[config.mk]
export PLATFORM = ihp-sg13g2
export DESIGN_NAME = axis_packet_builder
export DESIGN_NICKNAME = d
export VERILOG_FILES = /design/src/rtl/axis_packet_builder.sv
export SDC_FILE = /design/constraint.sdc
export NUM_CORES = 1
export LEC_CHECK = 0
export ABC_CLOCK_PERIOD_IN_PS = 1220
export BUFFER_PORTS_ARGS = -buffer_cell sg13g2_buf_4
export CAP_MARGIN = 10
export CORE_ASPECT_RATIO = 1.4
export CORE_MARGIN = 35
export CORE_UTILIZATION = 45
export DETAILED_ROUTE_END_ITERATION = 16
export PLACE_DENSITY = 0.69
export SLEW_MARGIN = 30
export SYNTH_ARGS = -nofsm -noshare
export SYNTH_HDL_FRONTEND = slang
export SYNTH_SLANG_ARGS = --single-unit
[constraint.sdc]
create_clock -name axis_aclk -period 1.22 [get_ports axis_aclk]
set_input_delay 0.244 -clock axis_aclk [delete_from_list [all_inputs] [get_ports axis_aclk]]
set_output_delay 0.244 -clock axis_aclk [all_outputs]
set_load 0.05 [all_outputs]
[src/rtl/axis_packet_builder.sv]
`default_nettype none
// ============================================================================
// Module      : axis_packet_builder
// Description : Buffers a raw valid/ready word stream in a small show-ahead
//               FIFO and re-emits it as AXI-Stream packets of PKT_LEN data
//               beats, with tlast on the final beat. The master port feeds
//               the memory block's s01_axis write port.
//
//               Optional feature (macro AXIS_PKT_CHKSUM_EN): each packet is
//               followed by one extra beat that carries the XOR of its
//               PKT_LEN data words. That checksum beat carries tlast instead
//               of the last data beat.
//
// Ports       : axis_aclk        - clock
//               axis_areset      - synchronous active-high reset
//               in_data/valid/ready          - raw input word handshake
//               m01_axis_tdata/tstrb/tvalid/tlast/tready - packet output
//               fifo_level       - registered FIFO occupancy (0..FIFO_DEPTH)
//               pkt_count        - registered count of completed packets
//
// Revision    : 1.0 - initial release
// ============================================================================
module axis_packet_builder #(
    parameter int DATA_WIDTH = 32,
    parameter int PKT_LEN    = 8,
    parameter int FIFO_DEPTH = 4,
    parameter int FIFO_AW    = 2
) (
    input  logic                    axis_aclk,
    input  logic                    axis_areset,
    input  logic [DATA_WIDTH-1:0]   in_data,
    input  logic                    in_valid,
    output logic                    in_ready,
    output logic [DATA_WIDTH-1:0]   m01_axis_tdata,
    output logic [DATA_WIDTH/8-1:0] m01_axis_tstrb,
    output logic                    m01_axis_tvalid,
    output logic                    m01_axis_tlast,
    input  logic                    m01_axis_tready,
    output logic [FIFO_AW:0]        fifo_level,
    output logic [15:0]             pkt_count
);

    localparam int                c_BEAT_W     = (PKT_LEN > 1) ? $clog2(PKT_LEN) : 1;
    localparam logic [c_BEAT_W-1:0] c_LAST_BEAT = c_BEAT_W'(PKT_LEN - 1);
    localparam logic [FIFO_AW:0]  c_FULL_LEVEL = (FIFO_AW + 1)'(FIFO_DEPTH);

    // ------------------------------------------------------------------------
    // Storage and status registers
    // ------------------------------------------------------------------------
    logic [DATA_WIDTH-1:0] r_mem [FIFO_DEPTH];
    logic [FIFO_AW-1:0]    r_wr_ptr;
    logic [FIFO_AW-1:0]    r_rd_ptr;
    logic [FIFO_AW:0]      r_level;
    logic                  r_not_full;
    logic [c_BEAT_W-1:0]   r_beat;
    logic [15:0]           r_pkt_count;

    logic                  w_empty;
    logic                  w_push;
    logic                  w_pop;
    logic                  w_data_phase;
    logic                  w_data_valid;
    logic                  w_final_beat;
    logic                  w_pkt_done;
    logic [FIFO_AW:0]      w_level_next;

    assign w_empty      = (r_level == '0);
    assign w_final_beat = (r_beat == c_LAST_BEAT);

    // r_not_full resets high so the port is ready in the very first cycle
    // after reset release; the reset term keeps it low while reset is held.
    assign in_ready = r_not_full && !axis_areset;
    assign w_push   = in_valid && in_ready;

    // Data beats are only offered in the data phase; gating with reset keeps
    // the port quiet while a flush is in progress.
    assign w_data_valid = w_data_phase && !w_empty && !axis_areset;
    assign w_pop        = w_data_valid && m01_axis_tready;

    assign w_pkt_done = m01_axis_tvalid && m01_axis_tready && m01_axis_tlast;

`ifdef AXIS_PKT_CHKSUM_EN
    // ------------------------------------------------------------------------
    // Checksum FSM: DATA streams FIFO words, CSUM presents the XOR beat
    // ------------------------------------------------------------------------
    localparam logic [0:0] c_ST_DATA = 1'b0;
    localparam logic [0:0] c_ST_CSUM = 1'b1;

    logic [0:0]            r_state;
    logic [0:0]            w_state_next;
    logic [DATA_WIDTH-1:0] r_acc;

    assign w_data_phase = (r_state == c_ST_DATA);

    always_ff @(posedge axis_aclk) begin
        if (axis_areset) begin
            r_state <= c_ST_DATA;
        end else begin
            r_state <= w_state_next;
        end
    end

    always_comb begin
        w_state_next = r_state;
        case (r_state)
            c_ST_DATA: begin
                if (w_pop && w_final_beat) begin
                    w_state_next = c_ST_CSUM;
                end
            end
            c_ST_CSUM: begin
                if (m01_axis_tready) begin
                    w_state_next = c_ST_DATA;
                end
            end
            default: w_state_next = c_ST_DATA;
        endcase
    end

    // The final data word is folded in on its own handshake, so the complete
    // checksum is already in r_acc when the CSUM beat is presented.
    always_ff @(posedge axis_aclk) begin
        if (axis_areset) begin
            r_acc <= '0;
        end else if (w_pop) begin
            r_acc <= r_acc ^ r_mem[r_rd_ptr];
        end else if (r_state == c_ST_CSUM && m01_axis_tready) begin
            r_acc <= '0;
        end
    end

    always_comb begin
        m01_axis_tvalid = 1'b0;
        m01_axis_tdata  = '0;
        m01_axis_tlast  = 1'b0;
        if (w_data_valid) begin
            m01_axis_tvalid = 1'b1;
            m01_axis_tdata  = r_mem[r_rd_ptr];
        end else if (r_state == c_ST_CSUM && !axis_areset) begin
            m01_axis_tvalid = 1'b1;
            m01_axis_tdata  = r_acc;
            m01_axis_tlast  = 1'b1;
        end
    end
`else
    assign w_data_phase = 1'b1;

    always_comb begin
        m01_axis_tvalid = 1'b0;
        m01_axis_tdata  = '0;
        m01_axis_tlast  = 1'b0;
        if (w_data_valid) begin
            m01_axis_tvalid = 1'b1;
            m01_axis_tdata  = r_mem[r_rd_ptr];
            m01_axis_tlast  = w_final_beat;
        end
    end
`endif

    assign m01_axis_tstrb = {(DATA_WIDTH/8){m01_axis_tvalid}};

    // ------------------------------------------------------------------------
    // FIFO
    // ------------------------------------------------------------------------
    always_comb begin
        w_level_next = r_level;
        if (w_push && !w_pop) begin
            w_level_next = r_level + (FIFO_AW + 1)'(1);
        end else if (!w_push && w_pop) begin
            w_level_next = r_level - (FIFO_AW + 1)'(1);
        end
    end

    // Storage needs no reset: pointers and level define what is valid.
    always_ff @(posedge axis_aclk) begin
        if (w_push) begin
            r_mem[r_wr_ptr] <= in_data;
        end
    end

    always_ff @(posedge axis_aclk) begin
        if (axis_areset) begin
            r_wr_ptr   <= '0;
            r_rd_ptr   <= '0;
            r_level    <= '0;
            r_not_full <= 1'b1;
        end else begin
            if (w_push) begin
                r_wr_ptr <= r_wr_ptr + FIFO_AW'(1);
            end
            if (w_pop) begin
                r_rd_ptr <= r_rd_ptr + FIFO_AW'(1);
            end
            r_level    <= w_level_next;
            r_not_full <= (w_level_next != c_FULL_LEVEL);
        end
    end

    // ------------------------------------------------------------------------
    // Beat and packet counters
    // ------------------------------------------------------------------------
    always_ff @(posedge axis_aclk) begin
        if (axis_areset) begin
            r_beat      <= '0;
            r_pkt_count <= '0;
        end else begin
            if (w_pop) begin
                r_beat <= w_final_beat ? '0 : r_beat + c_BEAT_W'(1);
            end
            if (w_pkt_done) begin
                r_pkt_count <= r_pkt_count + 16'd1;
            end
        end
    end

    assign fifo_level = r_level;
    assign pkt_count  = r_pkt_count;

endmodule
`default_nettype wire

==> key figures, run 1 <==
Outcome
  • Outcome: complete, but fails checks
  • Failing checks: fanout limit, setup timing

Setup path
  • Kind of critical path: register to primary output
  • Crit path to: m01_axis_tdata[13]
  • WP data required: 0.98 ns
  • Reg2reg end: pkt_count[12]
  • FF-to-FF Start: fifo_level[1]
  • Worst path arrival time: 1.18 ns
  • Setup crit end kind: primary output
  • Worst reg-to-reg path cell count: 7
  • Reg2reg setup slack: 0.07 ns
  • CP Launch Type: register
  • Critical path peak fanout: 7

Cells and area
  • Finished Layout Cells: 866
  • Most common cell after layout, fill and taps aside: tiehi
  • Final net count: 899
  • Fillers: 1305
  • Register area: 7710 µm²
  • Share of layout cells above drive strength 1: 0.290
  • Commonest non-fill, non-tap cells in the layout: 157 x tiehi, 148 x dfrbpq_1, 130 x mux2_1
  • Diodes inserted: 0
  • Multi-input gate area: 5200 µm²
  • Post-route cell area: 19000 µm²
  • Synthesis-to-layout area growth: 42.0%
  • Fin util: 0.653

Clocking
  • CTS Buf Count: 49
  • Latest clock arrival within the worst-skew pair: 0.36 ns
  • # H-tree levels: 5
  • Clock Tree Root: buf_8
  • CTS tree: built
  • Clk sinks: 157
  • Clk slew on worst S/H paths: 0.03 ns
  • Max clock buf depth: 3

Power and ir drop
  • Worst vdd ir: 11900 µV
  • Post-layout total power: 16500 µW
  • Pleak: 0.825 µW
  • Pwr/cell area: 868 nW/µm²

Logic synthesis
  • Top_reg_cell synth: dfrbpq_1
  • Post-Synthesis Cell Area: 13400 µm²
  • Seq/Total Area, Yosys: 0.574
  • Unique cell type count in the Yosys netlist: 33
  • Synth area leaders: dfrbpq_1 57%, mux2_1 18%, mux4_1 9.1%
  • Yosys warning count: 1
  • Instance count of the mapped netlist: 518
  • Share of the synthesized area in the top cell type: 0.574
  • FF+latch count, synth: 157
  • Mean Syn Cell Area: 25.9 µm²
  • Leading area contributor after synthesis: dfrbpq_1

Die
  • Tap Cells: 0
  • Core Area: 29100 µm²
  • Die area: 59200 µm²
  • Die W: 216 µm
  • Initial Utilization: 0.460
  • Cell row count: 53
  • I/O pin count: 94
  • Die height: 274 µm

Global routing
  • Vias in the first global route: 5404
  • Largest net degree at the start of global routing: 17
  • First-pass GRT wire length: 39.6 mm
  • GRT Overall Usage: 0.0584
  • Initial antenna violation count: 0
  • GRT Residual Overflow: 0

STA
  • Max Clk Rate: 700 MHz
  • Post-route setup slack: -0.208 ns
  • Max-fanout violation count: 1
  • Slew @ Worst Pin: 0.278 ns
  • Final setup viols: 38
  • Period utilization: 1.17
  • Max-slew violation count: 0
  • Final Hold Viols: 0
  • Final hold slack: 0.0816 ns
  • Worst slew margin: 0.889
  • Worst clock skew: 0.00797 ns
  • Period minus WS final: 1.43 ns
  • RSZ-0062 raised after global routing: yes

Routing
  • # DRC: 0
  • Routed vias/inst: 5.51
  • Total iterations of the first detailed-routing run: 4
  • Metal3 WL: 10.9 mm
  • DR iter-0 viols: 151
  • Average wire per standard cell: 29.9 µm
  • Via count: 4771
  • Post-route ant nets: 0
  • Metal4 wire length: 230 µm
  • WL Metal2: 14.8 mm
  • Routed WL: 25.9 mm

Placement
  • Cell Area, Placed: 16400 µm²
  • DP HPWL: 19.6 mm
  • Gpl congestion: 0.517
  • Number of buffers added on ports: 93
  • Inst Count DP: 795

Run
  • Max Cap Viol: 0

Hold path
  • Worst hold path type: primary input to register
==> metrics by stage <==
step,setup slack (ns),setup TNS [ns]
floorplan,-0.0977,-7.38
global placement,0.0196,0
detailed placement,-0.00706,-0.0162
CTS,-0.236,-7.48
global route,-0.271,-9.12
finish,-0.208,-6.30
==> flip-flops by register name, summed over array words and instances, names as in the netlist, named ones only <==
register	flops
r_mem	128
r_wr_ptr	2
r_rd_ptr	2
fifo_level	3
pkt_count	16
r_not_full	1
r_beat	3
==> where the power goes <==
part | internal [µW] | switching (µW)
logic | 1470 | 890
registers | 8210 | 328
clock network | 3910 | 1710
total | 13600 | 2930
==> cell families (layout without fill, tap and decap cells) <==
family	Yosys count	after routing	synth area share
buffers and inverters	48	240	0.0451
AOI/OAI and AO/OA	24	24	0.0167
xor gates and xnor gates	14	14	0.0152
other	1	157	0.000541
DFF	157	157	0.574
and+or+nand+nor	112	112	0.0818
muxes	162	162	0.267
==> repair_timing <==
action                     in CTS  in global routing
setup buffers                   7                 11
hold buffers                    0                  0
gates resized for setup        72                 30
pin swaps                      21                 14
setup endpoints to repair      38                 46
==> Yosys cell counts, types with 6 or more instances <==
library cell and n:
nor2_1 18, nand4_1 6, mux4_1 32, xnor2_1 10
dfrbpq_1 157, or3_1 8, inv_1 6, buf_1 17
buf_8 13, o21ai_1 11, a21oi_1 12, and2_1 36
mux2_1 130, nand3_1 10, buf_4 6, buf_2 6
==> per-layer routing <==
metal	vias up	track usage	share of wire
Metal1	2572	-	-
Metal2	2179	0.147	0.57
Metal3	20	0.0912	0.42
Metal4	0	0	0.0089
Metal5	-	0	0
==> cell type report <==
type,instances,share of cell area
Inverter,6,0.00172
Tie cell,157,0.0598
Sequential cell,157,0.405
Clock buffer,51,0.0798
Timing Repair Buffer,180,0.180
Clock inverter,3,0.000858
Multi-Input combinational cell,312,0.273
==> how the worst min path moves through the flow <==
stage	startpoint	to	slack (ns)	cells past startpoint
3_5_place_dp	r_beat[2]	r_beat[2]	0.29	1
5_1_grt	in_data[19]	r_mem[1][19]	0.05	2
4_1_cts	in_data[22]	r_mem[2][22]	0.05	2
6_report	in_data[14]	r_mem[1][14]	0.08	2
3_3_place_gp	r_beat[2]	r_beat[2]	0.29	1
2_1_floorplan	r_beat[2]	r_beat[2]	0.27	1
==> worst max-delay path: stages, from the launching register on <==
cell	delay [ns]
dfrbpq_2	0.20
buf_16	0.09
buf_1	0.09
mux4_1	0.24
and2_2	0.11
buf_8	0.09
(Power assumes the default switching activity.)
==> run 2, diff against run 1 <==
--- a/config.mk
+++ b/config.mk
@@ -12,6 +12,7 @@
 export CORE_MARGIN = 35
 export CORE_UTILIZATION = 45
 export DETAILED_ROUTE_END_ITERATION = 16
+export GPL_TIMING_DRIVEN = 0
 export PLACE_DENSITY = 0.69
 export SLEW_MARGIN = 30
 export SYNTH_ARGS = -nofsm -noshare
==> key figures, run 2 (synthesis gave the netlist of run 1 again) <==
STA
  • Worst clock skew: 0.0112 ns (was 0.00797 ns)
  • Max Clk Rate: 673 MHz (was 700 MHz)
  • Final setup viols: 38 (unchanged)
  • Max-slew violation count: 0 (unchanged)
  • Final hold slack: 0.0774 ns (was 0.0816 ns)
  • Period minus WS final: 1.49 ns (was 1.43 ns)
  • Post-route setup slack: -0.266 ns (was -0.208 ns)
  • Slew @ Worst Pin: 0.255 ns (was 0.278 ns)
  • Period utilization: 1.22 (was 1.17)
  • RSZ-0062 raised after global routing: yes (unchanged)
  • Max-fanout violation count: 1 (unchanged)
  • Worst slew margin: 0.898 (was 0.889)
  • Final Hold Viols: 0 (unchanged)
  • Setup TNS: -8.46 ns (was -6.30 ns)

Clocking
  • Max clock buf depth: 3 (unchanged)
  • Clk slew on worst S/H paths: 0.03 ns (about the same)
  • Clk sinks: 157 (unchanged)
  • CTS Buf Count: 49 (unchanged)
  • Latest clock arrival within the worst-skew pair: 0.37 ns (was 0.36 ns)
  • CTS tree: built (unchanged)
  • # H-tree levels: 5 (unchanged)
  • Clock Tree Root: buf_8 (unchanged)
  • Hold buffer count at CTS: 0 (unchanged)

Global routing
  • Vias in the first global route: 5454 (was 5404)
  • First-pass GRT wire length: 41.2 mm (was 39.6 mm)
  • Metal2 global-route usage: 0.165 (was 0.147)
  • Top Usage Layer GRT: Metal2 (unchanged)
  • GR Util Metal4: 0 (unchanged)
  • GRT Overall Usage: 0.0620 (was 0.0584)
  • Largest net degree at the start of global routing: 17 (unchanged)
  • Metal3 usage: 0.0902 (was 0.0912)
  • Initial antenna violation count: 0 (unchanged)
  • GRT Residual Overflow: 0 (unchanged)

Cells and area
  • Fillers: 1303 (was 1305)
  • Final net count: 922 (was 899)
  • Reg with most FFs: r_mem (unchanged)
  • Synthesis-to-layout area growth: 43.9% (was 42.0%)
  • Share of layout cells above drive strength 1: 0.297 (was 0.290)
  • Commonest non-fill, non-tap cells in the layout: 157 x tiehi, 146 x dfrbpq_1, 130 x mux2_1 (was 157 x tiehi, 148 x dfrbpq_1, 130 x mux2_1)
  • Fin util: 0.662 (was 0.653)
  • Finished Layout Cells: 889 (was 866)
  • Most common cell after layout, fill and taps aside: tiehi (unchanged)
  • Diodes inserted: 0 (unchanged)
  • Largest register FFs: 128 (unchanged)

Setup path
  • Worst reg-to-reg path cell count: 7 (unchanged)
  • CP Launch Type: register (unchanged)
  • Kind of critical path: register to primary output (unchanged)
  • Buf+Inv Stages, Crit Path: 5 (was 3)
  • WP data required: 0.98 ns (about the same)
  • Crit-path slowest cell: dfrbpq_2 (was mux4_1)
  • Setup crit end kind: primary output (unchanged)
  • CP max stage delay: 0.18 ns (was 0.24 ns)
  • Critical path peak fanout: 4 (was 7)
  • Critical path, cell by cell: nor3_2 -> nor2_2 -> buf_8 -> buf_16 -> buf_16 -> buf_1 -> and2_2 -> buf_8 (was buf_16 -> buf_1 -> mux4_1 -> and2_2 -> buf_8)
  • Reg2reg end: pkt_count[14] (was pkt_count[12])
  • CP delay by family, top: buffers and inverters (unchanged)
  • Reg2reg setup slack: 0.01 ns (was 0.07 ns)
  • FF-to-FF Start: pkt_count[3] (was fifo_level[1])
  • Worst path arrival time: 1.24 ns (was 1.18 ns)

Die
  • Die area: 59200 µm² (unchanged)
  • Cell row count: 53 (unchanged)
  • Die W: 216 µm (unchanged)
  • Tap Cells: 0 (unchanged)
  • Initial Utilization: 0.460 (unchanged)
  • I/O pin count: 94 (unchanged)
  • Core Area: 29100 µm² (unchanged)
  • Die height: 274 µm (unchanged)

Outcome
  • Failing checks: fanout limit, setup timing (unchanged)
  • Outcome: complete, but fails checks (unchanged)

Placement
  • Number of buffers added on ports: 91 (was 93)
  • DP HPWL: 20.6 mm (was 19.6 mm)
  • Gpl congestion: 0.520 (was 0.517)
  • Inst Count DP: 796 (was 795)

Hold path
  • Hold path depth: 2 (unchanged)
  • Worst Hold Endpoint: r_mem[2][27] (was r_mem[1][14])
  • Hold_sp: in_data[27] (was in_data[14])
  • Worst hold path type: primary input to register (unchanged)

Routing
  • # DRC: 0 (unchanged)
  • Routed WL: 27.5 mm (was 25.9 mm)
  • Average wire per standard cell: 31.0 µm (was 29.9 µm)
  • Total iterations of the first detailed-routing run: 4 (unchanged)
  • DR iter-0 viols: 241 (was 151)
  • Post-route ant nets: 0 (unchanged)
  • Routed vias/inst: 5.46 (was 5.51)
  • Via count: 4850 (was 4771)

Power and ir drop
  • Pwr/cell area: 855 nW/µm² (was 868 nW/µm²)
  • Pleak: 0.812 µW (was 0.825 µW)
  • Worst vdd ir: 13400 µV (was 11900 µV)

Run
  • Max Cap Viol: 0 (unchanged)
[run 2: through the flow]
stage               worst slack (ns)  power [µW]  area, µm²
detailed placement            -0.810       10500      16200
CTS                           -0.302       16600      19100
floorplan                    -0.0977        9860      14700
global route                  -0.342       17000      19300
global placement              -0.334       10400      16000
finish                        -0.266       16500      19300
[run 2: metal layers]
layer | vias up | share of wire | routed length (µm)
Metal4 | 0 | 0.0035 | 97
Metal5 | - | 0 | 0
Metal3 | 28 | 0.39 | 10800
Metal2 | 2203 | 0.60 | 16600
Metal1 | 2619 | - | -
[run 2: where the power goes]
| part | switching [µW] | internal, µW |
|---|---|---|
| registers | 328 | 8210 |
| logic | 896 | 1420 |
| clock network | 1740 | 3910 |
[run 2: worst max-delay path by stage]
| stage | start | endpoint | depth (start not counted) |
|---|---|---|---|
| 2_1_floorplan | axis_areset | r_mem[3][10] | 6 |
| 3_3_place_gp | fifo_level[2] | m01_axis_tdata[4] | 7 |
| 3_5_place_dp | axis_areset | r_mem[0][7] | 9 |
| 4_1_cts | register | m01_axis_tdata[5] | 5 |
| 5_1_grt | fifo_level[1] | m01_axis_tdata[15] | 8 |
| 6_report | fifo_level[1] | m01_axis_tdata[12] | 8 |
[run 2: what timing repair did]
| item | CTS | global route |
|---|---|---|
| pin swaps | 36 | 24 |
| cloned | 0 | 0 |
| setup endpoints to repair | 159 | 128 |
| endpoints found under the hold margin | 0 | 0 |
| gates resized for setup | 143 | 20 |
| setup buffers | 31 | 16 |
[run 2: area by class of cell]
cell class,count,area (µm²),area share
Buffer,37,684,0.0355
Clock buffer,51,1520,0.0787
Clock inverter,3,16.3,0.000847
Inverter,6,32.7,0.00169
Multi-Input combinational cell,312,5170,0.268
Sequential cell,157,7710,0.400
Tie cell,157,1140,0.0591
Timing Repair Buffer,166,3010,0.156
==> run 3, diff against run 2 <==
--- a/config.mk
+++ b/config.mk
@@ -9,11 +9,11 @@
 export BUFFER_PORTS_ARGS = -buffer_cell sg13g2_buf_4
 export CAP_MARGIN = 10
 export CORE_ASPECT_RATIO = 1.4
-export CORE_MARGIN = 35
 export CORE_UTILIZATION = 45
 export DETAILED_ROUTE_END_ITERATION = 16
 export GPL_TIMING_DRIVEN = 0
 export PLACE_DENSITY = 0.69
+export SETUP_SLACK_MARGIN = 0.3
 export SLEW_MARGIN = 30
 export SYNTH_ARGS = -nofsm -noshare
 export SYNTH_HDL_FRONTEND = slang
==> key figures, run 3 (synthesis gave the netlist of run 1 again) <==
Power and ir drop
  • Sw Pwr: 3060 µW (was 2960 µW)
  • Sw frac: 0.181 (was 0.180)
  • Post-layout total power: 16900 µW (was 16500 µW)
  • Clock share of power: 0.335 (was 0.342)
  • Comb pwr share: 0.160 (was 0.140)
  • Seq pwr share: 0.505 (was 0.517)
  • Pleak: 0.763 µW (was 0.812 µW)
  • Pwr/cell area: 800 nW/µm² (was 855 nW/µm²)
  • Internal power: 13900 µW (was 13500 µW)
  • Worst vdd ir: 14200 µV (was 13400 µV)

Routing
  • Metal3 WL: 10.8 mm (about the same)
  • WL Metal2: 16.1 mm (was 16.6 mm)
  • Total iterations of the first detailed-routing run: 4 (unchanged)
  • DR iter-0 viols: 226 (was 241)
  • # DRC: 0 (unchanged)
  • Metal4 wire length: 432 µm (was 97 µm)
  • Via count: 5031 (was 4850)
  • Average wire per standard cell: 29.8 µm (was 31.0 µm)
  • Routed vias/inst: 5.48 (was 5.46)
  • Post-route ant nets: 0 (unchanged)
  • Routed WL: 27.3 mm (was 27.5 mm)

Die
  • Tap Cells: 0 (unchanged)
  • Die W: 181 µm (was 216 µm)
  • I/O pin count: 94 (unchanged)
  • Die area: 43300 µm² (was 59200 µm²)
  • Initial Utilization: 0.460 (unchanged)
  • Cell row count: 53 (unchanged)
  • Die height: 239 µm (was 274 µm)
  • Core Area: 29100 µm² (unchanged)

Cells and area
  • Fillers: 1129 (was 1303)
  • Most common cell after layout, fill and taps aside: tiehi (unchanged)
  • Reg with most FFs: r_mem (unchanged)
  • Register area: 7730 µm² (was 7710 µm²)
  • Largest register FFs: 128 (unchanged)
  • Post-route cell area: 21100 µm² (was 19300 µm²)
  • Share of layout cells above drive strength 1: 0.349 (was 0.297)
  • Fin util: 0.725 (was 0.662)
  • Commonest non-fill, non-tap cells in the layout: 157 x tiehi, 138 x dfrbpq_1, 130 x mux2_1 (was 157 x tiehi, 146 x dfrbpq_1, 130 x mux2_1)
  • Diodes inserted: 0 (unchanged)
  • Multi-input gate area: 5250 µm² (was 5170 µm²)
  • Synthesis-to-layout area growth: 57.7% (was 43.9%)
  • Final net count: 952 (was 922)

Placement
  • Number of buffers added on ports: 91 (unchanged)
  • Gpl congestion: 0.500 (was 0.520)
  • DP HPWL: 18.8 mm (was 20.6 mm)
  • Cell Area, Placed: 16400 µm² (was 16200 µm²)

Setup path
  • Crit-path slowest cell: dfrbpq_2 (unchanged)
  • Kind of critical path: register to primary output (unchanged)
  • CP max stage delay: 0.18 ns (about the same)
  • WP data required: 0.98 ns (about the same)
  • Setup crit end kind: primary output (unchanged)
  • Worst path arrival time: 1.35 ns (was 1.24 ns)
  • Critical path, cell by cell: buf_8 -> nor3_2 -> buf_8 -> nor2_2 -> buf_8 -> buf_16 -> buf_16 -> buf_16 -> and2_2 -> buf_8 (was nor3_2 -> nor2_2 -> buf_8 -> buf_16 -> buf_16 -> buf_1 -> and2_2 -> buf_8)
  • Cell mode on critical path: buf_8
  • CP Launch Type: register (unchanged)
  • Critical path peak fanout: 8 (was 4)

STA
  • Setup TNS: -14.86 ns (was -8.46 ns)
  • Period minus WS final: 1.60 ns (was 1.49 ns)
  • Period utilization: 1.31 (was 1.22)
  • Slew @ Worst Pin: 0.180 ns (was 0.255 ns)
  • Post-route setup slack: -0.379 ns (was -0.266 ns)
  • Final setup viols: 61 (was 38)
  • Max-slew violation count: 0 (unchanged)
  • Max Clk Rate: 625 MHz (was 673 MHz)
  • Worst clock skew: 0.00864 ns (was 0.0112 ns)
  • RSZ-0062 raised after global routing: yes (unchanged)
  • Final hold slack: 0.0796 ns (was 0.0774 ns)
  • Worst slew margin: 0.928 (was 0.898)
  • Max-fanout violation count: 1 (unchanged)
  • Final Hold Viols: 0 (unchanged)

Clocking
  • Clock Tree Root: buf_8 (unchanged)
  • Clk sinks: 157 (unchanged)
  • Max clock buf depth: 3 (unchanged)
  • Hold buffer count at CTS: 0 (unchanged)
  • # H-tree levels: 5 (unchanged)
  • CTS tree: built (unchanged)
  • Clk slew on worst S/H paths: 0.03 ns (about the same)
  • CTS Buf Count: 49 (unchanged)
  • Latest clock arrival within the worst-skew pair: 0.37 ns (about the same)

Global routing
  • GRT Residual Overflow: 0 (unchanged)
  • Largest net degree at the start of global routing: 17 (unchanged)
  • Vias in the first global route: 5610 (was 5454)
  • Initial antenna violation count: 0 (unchanged)
  • First-pass GRT wire length: 41.3 mm (was 41.2 mm)
  • GRT Overall Usage: 0.0848 (was 0.0620)

Hold path
  • Worst hold path type: primary input to register (unchanged)

Run
  • Max Cap Viol: 0 (unchanged)

Outcome
  • Failing checks: fanout limit, setup timing (unchanged)
  • Outcome: complete, but fails checks (unchanged)
## run 3: cell count changes in the layout (fill, tap and decap cells not counted), sizes merged
cell,before,now
buf,254,283
## run 3: power by group through the flow
stage | registers, µW | logic, µW | clock network [µW]
finish | 8540 | 2710 | 5660
global route | 8610 | 2870 | 5950
CTS | 8530 | 2540 | 5690
detailed placement | 8590 | 1920 | 0
global placement | 8530 | 1850 | 0
floorplan | 8480 | 1410 | 0
## run 3: per-layer routing
layer / track usage / share of wire / vias up
Metal5: 0 / 0 / -
Metal4: 0.00237 / 0.016 / 0
Metal3: 0.121 / 0.39 / 66
Metal2: 0.228 / 0.59 / 2283
Metal1: - / - / 2682
## run 3: path summary, 6_finish.rpt
path,cells past startpoint,to,from,slack (ns)
setup / recovery,10,m01_axis_tdata[25],fifo_level[2],-0.38
hold / removal,2,r_mem[1][19],in_data[19],0.08
setup reg to reg,13,pkt_count[8],fifo_level[2],-0.24
hold reg to reg,1,r_mem[1][24],r_mem[1][24],0.31
## run 3: what timing repair did
action	4_1_cts	5_1_grt
gates resized for setup	194	73
setup endpoints to repair	212	215
setup buffers	46	23
pin swaps	16	29
## run 3: cell type report
| type | instances | area share |
|---|---|---|
| inverter | 6 | 0.00155 |
| clock buffer | 50 | 0.0715 |
| multi-input combinational | 312 | 0.248 |
| clock inverter | 3 | 0.000773 |
| sequential | 157 | 0.365 |
| timing repair buffer | 191 | 0.204 |
| buffer | 42 | 0.0546 |
| tie | 157 | 0.0539 |
## run 3: metrics by stage
| step | setup slack [ns] | std cells |
|---|---|---|
| 2_1_floorplan | -0.0977 | 674 |
| 3_3_place_gp | -0.287 | 765 |
| 3_5_place_dp | -0.841 | 796 |
| 4_1_cts | -0.415 | 895 |
| 5_1_grt | -0.469 | 918 |
| 6_report | -0.379 | 918 |
## run 3: critical path: cells and delay by family, from the launching register on
family,cells,cell delay (ns)
buffers and inverters,7,0.56
flip-flops,1,0.18
AND/OR/NAND/NOR,3,0.24
